<file path="src/rtl/cnn_pkg.sv">
`default_nettype none
// ==========================================================================
// cnn_pkg : shared word width, word type and saturation limits for the CNN datapath
// Revision 1.0
// ==========================================================================
package cnn_pkg;

  localparam int CNN_XLEN = 16;

  typedef logic signed [CNN_XLEN-1:0] cnn_word_t;

  localparam cnn_word_t CNN_MAX = {1'b0, {(CNN_XLEN-1){1'b1}}};
  localparam cnn_word_t CNN_MIN = {1'b1, {(CNN_XLEN-1){1'b0}}};

endpackage : cnn_pkg
`default_nettype wire

</file>
<file path="src/rtl/cnn_adder_1bit_full_adder_1b.sv">
`default_nettype none
// ==========================================================================
// full_adder_1b : single-bit combinational full adder (ripple-chain cell)
// Revision 1.0
// ==========================================================================
module full_adder_1b (
  input  logic a,
  input  logic b,
  input  logic cin,
  output logic s,
  output logic cout
);

  logic w_p;

  assign w_p  = a ^ b;
  assign s    = w_p ^ cin;
  assign cout = (a & b) | (cin & w_p);

endmodule : full_adder_1b
`default_nettype wire

</file>
<file path="src/rtl/cnn_adder_1bit.sv">
`default_nettype none
// ==========================================================================
// cnn_adder_1bit : signed ripple-carry adder with saturation, 1-cycle registered result
// Revision 1.0
// ==========================================================================
module cnn_adder_1bit
  import cnn_pkg::*;
#(
  parameter int XLEN = CNN_XLEN
) (
  input  logic                   clk,
  input  logic                   rst_n,
  input  logic                   in_valid,
  input  logic signed [XLEN-1:0] A,
  input  logic signed [XLEN-1:0] B,
  output logic                   out_valid,
  output logic signed [XLEN-1:0] OUT,
  output logic                   ovf
);

  localparam logic signed [XLEN-1:0] c_sat_max = {1'b0, {(XLEN-1){1'b1}}};
  localparam logic signed [XLEN-1:0] c_sat_min = {1'b1, {(XLEN-1){1'b0}}};

  logic [XLEN:0]            w_carry;
  logic [XLEN-1:0]          w_sum;
  logic                     w_ovf;
  logic signed [XLEN-1:0]   w_sat;

  logic                     r_valid;
  logic signed [XLEN-1:0]   r_out;
  logic                     r_ovf;

  assign w_carry[0] = 1'b0;

  for (genvar gi = 0; gi < XLEN; gi++) begin : g_ripple
    full_adder_1b u_fa (
      .a    (A[gi]),
      .b    (B[gi]),
      .cin  (w_carry[gi]),
      .s    (w_sum[gi]),
      .cout (w_carry[gi+1])
    );
  end

  // Carry into the MSB differing from carry out of it is exactly the case of
  // equal operand signs with a flipped result sign; the result value ignores cout.
  assign w_ovf = w_carry[XLEN-1] ^ w_carry[XLEN];

  always_comb begin
    w_sat = w_sum;
    if (w_ovf) begin
      w_sat = A[XLEN-1] ? c_sat_min : c_sat_max;
    end
  end

  always_ff @(posedge clk) begin
    if (!rst_n) begin
      r_valid <= 1'b0;
      r_out   <= '0;
      r_ovf   <= 1'b0;
    end else begin
      r_valid <= in_valid;
      if (in_valid) begin
        r_out <= w_sat;
        r_ovf <= w_ovf;
      end
    end
  end

  assign out_valid = r_valid;
  assign OUT       = r_out;
  assign ovf       = r_ovf;

endmodule : cnn_adder_1bit
`default_nettype wire

</file>
<file path="config.mk">
export PLATFORM = ihp-sg13g2
export DESIGN_NAME = cnn_adder_1bit
export DESIGN_NICKNAME = d
export VERILOG_FILES = /design/src/rtl/cnn_pkg.sv /design/src/rtl/cnn_adder_1bit_full_adder_1b.sv /design/src/rtl/cnn_adder_1bit.sv
export SDC_FILE = /design/constraint.sdc
export NUM_CORES = 1
export LEC_CHECK = 0
export BUFFER_PORTS_ARGS = -buffer_cell sg13g2_buf_2
export CORE_ASPECT_RATIO = 1.1
export CORE_MARGIN = 25
export CORE_UTILIZATION = 41
export DETAILED_ROUTE_END_ITERATION = 6
export GPL_ROUTABILITY_DRIVEN = 0
export HOLD_SLACK_MARGIN = 0.05
export SYNTH_ARGS = -nofsm -noshare
export SYNTH_HDL_FRONTEND = slang
export SYNTH_SLANG_ARGS = --single-unit
</file>
<file path="constraint.sdc">
create_clock -name clk -period 1.9 [get_ports clk]
set_input_delay 0 -clock clk [delete_from_list [all_inputs] [get_ports clk]]
set_output_delay 0 -clock clk [all_outputs]
set_load 0.03 [all_outputs]
</file>
==> results.md, run 1 <==
* Pint at 0.778 mW
* Port Buffers at 52
* Post-synth cell types at 26
* VDD IR max at 4.28 mV
* PD cells at 300 nW/um2
* Critical path class: in2reg
* Synth Instances at 221
* Setup bufs post-CTS at 0
* Post-synthesis register bit count at 18
* HPWL Detailed at 5.68 mm
* Pre-CTS WS at 0.250 ns
* Synth Flop Type: dfrbpq_1
* Yosys Warn Count at 1
* Static leakage at 200 nW
* CP max FO at 5
* CP delay by family, top: compound AO/OA/AOI/OAI gates
* FF-to-FF setup slack at 1.14 ns
* Count of final hold-check violations at 0
* Max clock buf depth at 2
* CTS Sinks at 18
* Rows at 22
* Final period utilization at 0.766
* Layout fillers at 407
* Non-Filler Instances at 301
* Tap cells at 0
* Clk Latency, worst-skew pair at 0.19 ns
* Mean Syn Cell Area at 12.9 um2
* Pins over their fanout limit at 0
* # diodes at 0
* DP Area at 3440 um2
* Initial Util at 0.436
* Residual DRC at 0
* Worst Path Required at 1.96 ns
* TritonCTS clock tree: built
* Post-synth top area share at 0.309
* Net Sw Frac at 0.269
* Pre-Repair DR Iteration Count at 4
* Slowest stage delay, CP at 0.23 ns
* Switching power at 0.286 mW
* Worst-path clk slew at 0.04 ns
* First-pass GRT wire length at 10.2 mm
* Die width at 130 um
* Setup TNS at 0 ns
* HP Class: in2reg
* Least-Margin Pin Slew at 0.301 ns
* Synth cell count leaders: a21oi_1, nand2_1, o21ai_1
* Root Buffer: buf_4
* Layout overhead on the synthesized area at 24.1%
* Setup ws final at 0.444 ns
* Sequential Power Share at 0.536
* Largest net degree at the start of global routing at 9
* Placed insts at 293
* Slowest CP cell: o21ai_1
* GRT Util Overall at 0.0511
* Cell Area, Synth at 2850 um2
* DRT antenna net count at 0
* Routed WL per cell at 22.2 um
* DR iter-0 viols at 69
* Min Tclk post-route at 1.46 ns
* CP Data Arrival Time at 1.52 ns
* Die Y at 138 um
* Final Instance Area at 3540 um2
* Most common cell on crit path: o21ai_1
* Worst Path Buf+Inv at 2
* Die ar. at 17800 um2
* Power, Total at 1.06 mW
* Nets at 336
* Max-Cap Viols at 0
* Proportion of layout cells with a drive suffix above 1 at 0.203
* Sequential fraction of the synthesis area at 0.309
* H-tree lvl count at 2
* Relative slew slack at 0.880
* Main area contributors after synthesis: dfrbpq_1, a21oi_1, xnor2_1
* Crit path cell chain: buf_2, a22oi_1, o21ai_1, a221oi_1, nor4_1, a221oi_1, o21ai_1, a21o_1, o21ai_1, buf_1, a21oi_1
* Setup Viol. Count Final at 0
* CP Launch Type: input port
* CTS buffer count at 5
* Count leader, synth: a21oi_1
* Comb pwr share at 0.283
* Post-Route WL at 6.67 mm
* Via-to-Cell Ratio at 5.49
* Clock skew at 0 ns
* Initial antenna violation count at 0
* Fmax at 0.687 GHz
* I/O pins at 53
* Post_cts resized at 0
* Leading area contributor after synthesis: dfrbpq_1
* Worst setup EP type: register
* Final Max Tran Viols at 0
* Clock power frac at 0.181
* Gr ovfl total at 0
* Core area at 6550 um2
* Vias in the first global route at 1677
* RSZ-0062 raised after global routing: false
* Via Count at 1653
* Status: finished, final reports clean
-- worst min-delay path, cell delays in order --
cell and delay [ns]:
buf_2 0.06, nand2_1 0.08, nand2_1 0.07, a21oi_1 0.05, nor2_1 0.03
-- timing repair --
| action | in CTS | in global routing |
|---|---|---|
| endpoints found under the hold margin | 5 | 0 |
| hold buffers | 1 | 0 |
| endpoints found under the setup margin | 0 | 0 |
-- power by group through the flow --
stage               Clock, mW  Combinational (mW)  Sequential [mW]
global route            0.213               0.336            0.573
global placement            0               0.298            0.575
floorplan                   0               0.158            0.608
finish                  0.192               0.301            0.571
CTS                     0.196               0.302            0.571
detailed placement          0               0.300            0.577
-- per-stage QoR --
step,hold WS (ns),utilization
floorplan,0.0871,-
global placement,0.201,0.526
detailed placement,0.200,0.526
CTS,0.124,0.541
global route,0.150,0.541
finish,0.129,0.541
-- logic make-up after synthesis --
kind of cell | count (synthesis) | share of synthesized area
AO/OA/AOI/OAI | 77 | 0.271
XOR/XNOR | 25 | 0.127
buffers and inverters | 19 | 0.0502
flip-flops | 18 | 0.309
multiplexers | 2 | 0.0127
other | 1 | 0.00254
AND/OR/NAND/NOR | 79 | 0.228
-- final timing paths --
kind,startpoint,end,depth (start not counted)
worst min register to register,OUT[10],OUT[10],2
worst min-delay path,A[15],OUT[15],5
worst max register to register,OUT[6],OUT[6],5
worst max-delay path,A[1],OUT[5],11
-- routing by layer --
metal,wire [um],GRT usage,part of all wire,up-vias
Metal5,6,0,0.00090,-
Metal4,65,0,0.0097,2
Metal3,2870,0.0830,0.43,18
Metal2,3720,0.125,0.56,704
Metal1,-,-,-,929
-- final cells by class --
cell class / count / area (um2) / share of cell area
Sequential cell: 18 / 882 / 0.249
Multi-Input combinational cell: 183 / 1820 / 0.514
Inverter: 14 / 78.0 / 0.0220
Timing Repair Buffer: 61 / 546 / 0.154
Tie cell: 18 / 131 / 0.0369
Clock inverter: 2 / 10.9 / 0.00307
Clock buffer: 5 / 72.6 / 0.0205
-- sequential cells by signal, summed over array words and instances, names as in the netlist --
register   count
ovf            1
out_valid      1
OUT           16
-- placed cells by master (no fill, tap or decap), types with 2 or more instances in the layout --
master / Yosys / final
a21o_1: 6 / 6
a21oi_1: 33 / 33
a221oi_1: 8 / 8
a22oi_1: 2 / 2
and2_1: 5 / 5
buf_1: 1 / 8
buf_2: 0 / 52
buf_4: 4 / 5
dfrbpq_1: 18 / 18
inv_1: 13 / 15
mux2_1: 2 / 2
nand2_1: 28 / 28
nand3_1: 6 / 6
nor2_1: 20 / 20
nor3_1: 4 / 4
nor4_1: 6 / 6
o21ai_1: 27 / 27
or2_1: 5 / 5
or2_2: 2 / 2
tiehi: 1 / 18
xnor2_1: 18 / 18
xor2_1: 7 / 7
Note: power is estimated with default switching activity, not from simulation.
==> run 2, diff against run 1 <==
Clock period 1.9 ns to 1.37 ns, I/O delays scaled along.
==> results.md, run 2 (synthesis results as in run 1) <==
* Status: finished, final reports clean
* Largest net degree at the start of global routing at 9 (unchanged)
* Most frequent standard cell in the layout excluding fill and tap cells: buf_1
* Slowest stage delay, CP at 0.21 ns (-0.02 ns)
* GR Util Metal3 at 0.0846 (+0.00164)
* HP Class: in2reg
* Fmax at 0.756 GHz
* Via Count at 1867 (+13%)
* Initial antenna violation count at 0 (unchanged)
* Most Crowded Layer GR: Metal2
* CTS buffer count at 5 (unchanged)
* Port Buffers at 52 (unchanged)
* Max clock buf depth at 2 (unchanged)
* Layout overhead on the synthesized area at 45.1%
* Critical path class: in2reg
* Final period utilization at 0.965
* Proportion of layout cells with a drive suffix above 1 at 0.203 (about the same)
* Final Max Tran Viols at 0 (unchanged)
* Routed WL per cell at 19.7 um (-11%)
* Max-Cap Viols at 0 (unchanged)
* Worst Path Buf+Inv at 2 (unchanged)
* Static leakage at 166 nW (-17%)
* VDD IR max at 4.19 mV (-2.1%)
* CP delay by family, top: compound AO/OA/AOI/OAI gates
* First-pass GRT wire length at 11.3 mm (+12%)
* Final hold slack at 0.130 ns (+0.00118 ns)
* RSZ-0062 raised after global routing: true
* Rows at 22 (unchanged)
* HPWL Detailed at 6.03 mm (+6.1%)
* Count of final hold-check violations at 0 (unchanged)
* Nets at 400 (+19%)
* Gr ovfl total at 0 (unchanged)
* Worst Path Required at 1.44 ns (-0.52 ns)
* H-tree lvl count at 2 (unchanged)
* Setup ws final at 0.0477 ns (-0.396 ns)
* Most common cell on crit path: o21ai_1
* DRT antenna net count at 0 (unchanged)
* DR iter-0 viols at 96 (+39%)
* CP Launch Type: input port
* Worst-path clk slew at 0.04 ns (about the same)
* Residual DRC at 0 (unchanged)
* Pre-CTS WS at -0.156 ns (-0.406 ns)
* CP Data Arrival Time at 1.39 ns (-0.13 ns)
* Metal4 Use GR at 0 (unchanged)
* Least-Margin Pin Slew at 0.230 ns (-0.0711 ns)
* Die ar. at 17800 um2 (unchanged)
* I/O pins at 53 (unchanged)
* Via-to-Cell Ratio at 5.12 (-6.9%)
* Layout Utilization at 0.633 (+0.0917)
* CTS Sinks at 18 (unchanged)
* Root Buffer: buf_4
* Clock skew at 0 ns (unchanged)
* # diodes at 0 (unchanged)
* Post-Route WL at 7.19 mm (+7.7%)
* GRT Util Overall at 0.0553 (+0.00420)
* TritonCTS clock tree: built
* Slowest CP cell: a221oi_1
* Setup Viol. Count Final at 0 (unchanged)
* Vias in the first global route at 1945 (+16%)
* CP max FO at 8 (+3)
* Clk Latency, worst-skew pair at 0.19 ns (about the same)
* Die Y at 138 um (unchanged)
* Metal2 Use GR at 0.142 (+0.0166)
* Tap cells at 0 (unchanged)
* Pins over their fanout limit at 0 (unchanged)
* Crit path cell chain: buf_8, a22oi_1, o21ai_1, a221oi_1, nor4_1, a221oi_1, o21ai_1, a21o_1, o21ai_1, buf_4, a21oi_1
* PD cells at 374 nW/um2 (+24%)
* Core area at 6550 um2 (unchanged)
* Commonest non-fill, non-tap cells in the layout: buf_1, buf_2, a21oi_1, nand2_1, o21ai_1
* Setup TNS at 0 ns (unchanged)
* Initial Util at 0.436 (unchanged)
* Number of flip-flops in the largest register at 16 (unchanged)
* Min Tclk post-route at 1.32 ns
* Pre-Repair DR Iteration Count at 4 (unchanged)
* Die width at 130 um (unchanged)
* Worst setup EP type: register
* Relative slew slack at 0.908 (+0.0284)
-- run 2: cell types whose count changed in the layout (fill, tap and decap cells not counted) --
cell     delta
nor2_2      +1
a21oi_1     -1
nor4_1      -1
a21oi_2     +1
buf_8       +6
buf_1      +54
buf_2       +2
nor4_2      +1
nor2_1      -1
buf_4       +2
-- run 2: timing repair --
action | CTS | global route
hold endpoints to repair | 5 | 0
hold buffers | 1 | 0
gates resized for setup | 0 | 9
endpoints found under the setup margin | 0 | 16
setup buffers | 0 | 5
-- run 2: worst paths after layout --
check	cells after the start	slack [ns]	startpoint	endpoint
hold reg to reg	2	0.31	OUT[7]	OUT[7]
setup reg to reg	5	0.53	OUT[6]	OUT[6]
hold / removal	5	0.13	A[15]	OUT[15]
setup / recovery	11	0.05	B[0]	OUT[4]
-- run 2: stage by stage --
stage | power (mW) | cell area, um2 | std cells
floorplan | 1.06 | 2980 | 238
global placement | 1.26 | 3920 | 352
detailed placement | 1.27 | 3920 | 352
CTS | 1.54 | 4020 | 360
global route | 1.63 | 4140 | 365
finish | 1.55 | 4140 | 365
-- run 2: report_power, final --
| part | internal, mW | switching, mW | total, mW |
|---|---|---|---|
| clock network | 0.138 | 0.129 | 0.267 |
| registers | 0.773 | 0.0173 | 0.791 |
| logic | 0.223 | 0.268 | 0.491 |
| total | 1.13 | 0.414 | 1.55 |
-- run 2: tightest hold or removal path, cell delays in order --
cell and delay (ns):
buf_2 0.06, nand2_1 0.08, nand2_1 0.07, a21oi_1 0.05, nor2_1 0.03
-- run 2: area by class of cell --
type | instances | area (um2)
inverter | 14 | 78.0
timing repair buffer | 125 | 1130
clock inverter | 2 | 10.9
tie | 18 | 131
multi-input combinational | 183 | 1840
sequential | 18 | 882
fill | 406 | 2400
clock buffer | 5 | 72.6
-- run 2: metal layers --
metal   vias up  wire, um  part of all wire
Metal5        -         0                 0
Metal4        0        90             0.013
Metal3       23      2950              0.41
Metal2      787      4150              0.58
Metal1     1057         -                 -
==> run 3, diff against run 2 <==
Settings changed: CORE_UTILIZATION 41 to 30.
==> results.md, run 3 (synthesis results as in run 1) <==
* Pre-Repair DR Iteration Count at 4 (unchanged)
* DRT antenna net count at 0 (unchanged)
* Failing checks: setup timing
* Max clock buf depth at 2 (unchanged)
* DR iter-0 viols at 81 (-16%)
* Final Max Tran Viols at 0 (unchanged)
* Routed WL per cell at 20.7 um (+5.0%)
* Via Count at 1810 (-3.1%)
* HP Class: in2reg
* Net Sw Frac at 0.266 (-0.000604)
* Gr ovfl total at 0 (unchanged)
* Critical path class: in2reg
* CP Launch Type: input port
* # diodes at 0 (unchanged)
* Pins over their fanout limit at 0 (unchanged)
* Die ar. at 21800 um2 (+22%)
* Initial antenna violation count at 0 (unchanged)
* First-pass GRT wire length at 10.8 mm (-4.8%)
* Post-Route WL at 7.28 mm (+1.3%)
* Worst Path Required at 1.44 ns (about the same)
* Worst setup EP type: register
* DP Area at 3800 um2 (-3.0%)
* Vias in the first global route at 1833 (-5.8%)
* Clock skew at 0 ns (unchanged)
* Rows at 26 (+18%)
* Comb pwr share at 0.321 (+0.004)
* Static leakage at 324 nW (+96%)
* Residual DRC at 0 (unchanged)
* Core area at 9060 um2 (+38%)
* Switching power at 0.412 mW (-0.40%)
* Proportion of layout cells with a drive suffix above 1 at 0.236 (+0.0331)
* Relative slew slack at 0.909 (about the same)
* Clk Latency, worst-skew pair at 0.19 ns (about the same)
* I/O pins at 53 (unchanged)
* CTS Sinks at 18 (unchanged)
* Layout Utilization at 0.453 (-0.180)
* Port Buffers at 52 (unchanged)
* Hold path startpoint: in_valid
* HPWL Detailed at 6.11 mm (+1.4%)
* Slowest stage delay, CP at 0.26 ns (+0.05 ns)
* WHS Endpoint: OUT[8]
* Via-to-Cell Ratio at 5.14 (+0.53%)
* VDD IR max at 7.28 mV (+73%)
* Die Y at 152 um (+11%)
* Most common cell on crit path: o21ai_1
* Nets at 387 (-3.3%)
* Final Instance Area at 4100 um2 (-1.0%)
* Crit path cell chain: buf_16, a22oi_1, o21ai_1, a221oi_1, nor4_2, a221oi_1, o21ai_1, a21o_1, o21ai_1, buf_4, a21oi_2
* GRT Util Overall at 0.0443 (-0.0110)
* Worst-path clk slew at 0.04 ns (about the same)
* TritonCTS clock tree: built
* Number of flip-flops in the largest register at 16 (unchanged)
* Min Tclk post-route at 1.38 ns (+0.0530 ns)
* Root Buffer: buf_4
* Most frequent standard cell in the layout excluding fill and tap cells: buf_2
* Sequential Power Share at 0.511 (about the same)
* Slowest CP cell: a221oi_1
* H-tree lvl count at 2 (unchanged)
* Die width at 143 um (+10%)
* PD cells at 377 nW/um2 (+0.84%)
* Largest net degree at the start of global routing at 9 (unchanged)
* CP Data Arrival Time at 1.44 ns (+0.05 ns)
* FF-to-FF End: OUT[6]
* Fmax at 0.727 GHz (-3.9%)
* Tap cells at 0 (unchanged)
* Final hold slack at 0.0872 ns (-0.0431 ns)
* Setup Viol. Count Final at 4 (+4)
* Reg2Reg Launch Point: OUT[6]
* Clock power frac at 0.168 (-0.005)
* FF-to-FF setup slack at 0.54 ns (about the same)
* Cells on Worst Hold Path at 3 (-2)
* Final period utilization at 1.00 (+0.0387)
* RSZ-0062 raised after global routing: true
* CTS buffer count at 5 (unchanged)
* CP max FO at 8 (unchanged)
* R2R depth at 5 (unchanged)
* Count of final hold-check violations at 0 (unchanged)
* Pint at 1.13 mW (-0.11%)
* Initial Util at 0.315 (-0.121)
* Setup ws final at -0.00533 ns (-0.0530 ns)
* Status: complete, but fails checks
* Commonest non-fill, non-tap cells in the layout: buf_2, buf_1, nand2_1, o21ai_1, a21oi_1
* Least-Margin Pin Slew at 0.229 ns (-0.00117 ns)
* Max-Cap Viols at 0 (unchanged)
* Layout overhead on the synthesized area at 43.7%
[run 3: metrics by stage]
stage	TNS, ns	std cells	power, mW	setup WS, ns
4_1_cts	0	348	1.52	0.0314
3_3_place_gp	-1.05	339	1.25	-0.0808
3_5_place_dp	-2.50	339	1.26	-0.202
6_report	-0.0147	352	1.55	-0.00533
2_1_floorplan	-0.316	238	1.06	-0.0331
5_1_grt	-1.78	352	1.64	-0.140
[run 3: layout make-up]
cell class | instances | area (um2)
fill | 607 | 4960
multi-input combinational | 183 | 1890
timing repair buffer | 112 | 1040
sequential | 18 | 882
tie | 18 | 131
inverter | 14 | 78.0
clock buffer | 5 | 72.6
clock inverter | 2 | 10.9
[run 3: layer usage]
| layer | track usage | vias to the layer above | wire length (um) |
|---|---|---|---|
| Metal4 | 0 | 0 | 86 |
| Metal5 | 0 | - | 0 |
| Metal3 | 0.0778 | 18 | 3340 |
| Metal1 | - | 1031 | - |
| Metal2 | 0.101 | 761 | 3860 |
[run 3: worst max path at each step]
stage          slack (ns)  from  cells past startpoint  endpoint
4_1_cts              0.03  A[1]                     11    OUT[0]
2_1_floorplan       -0.03  B[0]                     10    OUT[6]
3_3_place_gp        -0.08  A[1]                     11    OUT[6]
3_5_place_dp        -0.20  A[1]                     11    OUT[0]
6_report           -0.005  B[0]                     11    OUT[0]
5_1_grt             -0.14  B[0]                     11    OUT[6]
[run 3: worst max-delay path, delay by kind of cell]
kind / cells / cell delay, ns
AOI/OAI and AO/OA: 8 / 1.14
buffers and inverters: 2 / 0.24
and+or+nand+nor: 1 / 0.08
[run 3: power by group through the flow]
stage	logic, mW	registers [mW]	clock network [mW]
floorplan	0.219	0.843	0
global placement	0.454	0.798	0
detailed placement	0.461	0.798	0
CTS	0.466	0.790	0.266
global route	0.550	0.794	0.293
finish	0.497	0.790	0.259
[run 3: repair_timing]
item                       CTS  global route
pin swaps                    0            12
hold endpoints to repair     5             0
gates resized for setup      0            22
setup buffers                1             4
setup endpoints to repair    1            16
hold buffers                 1             0
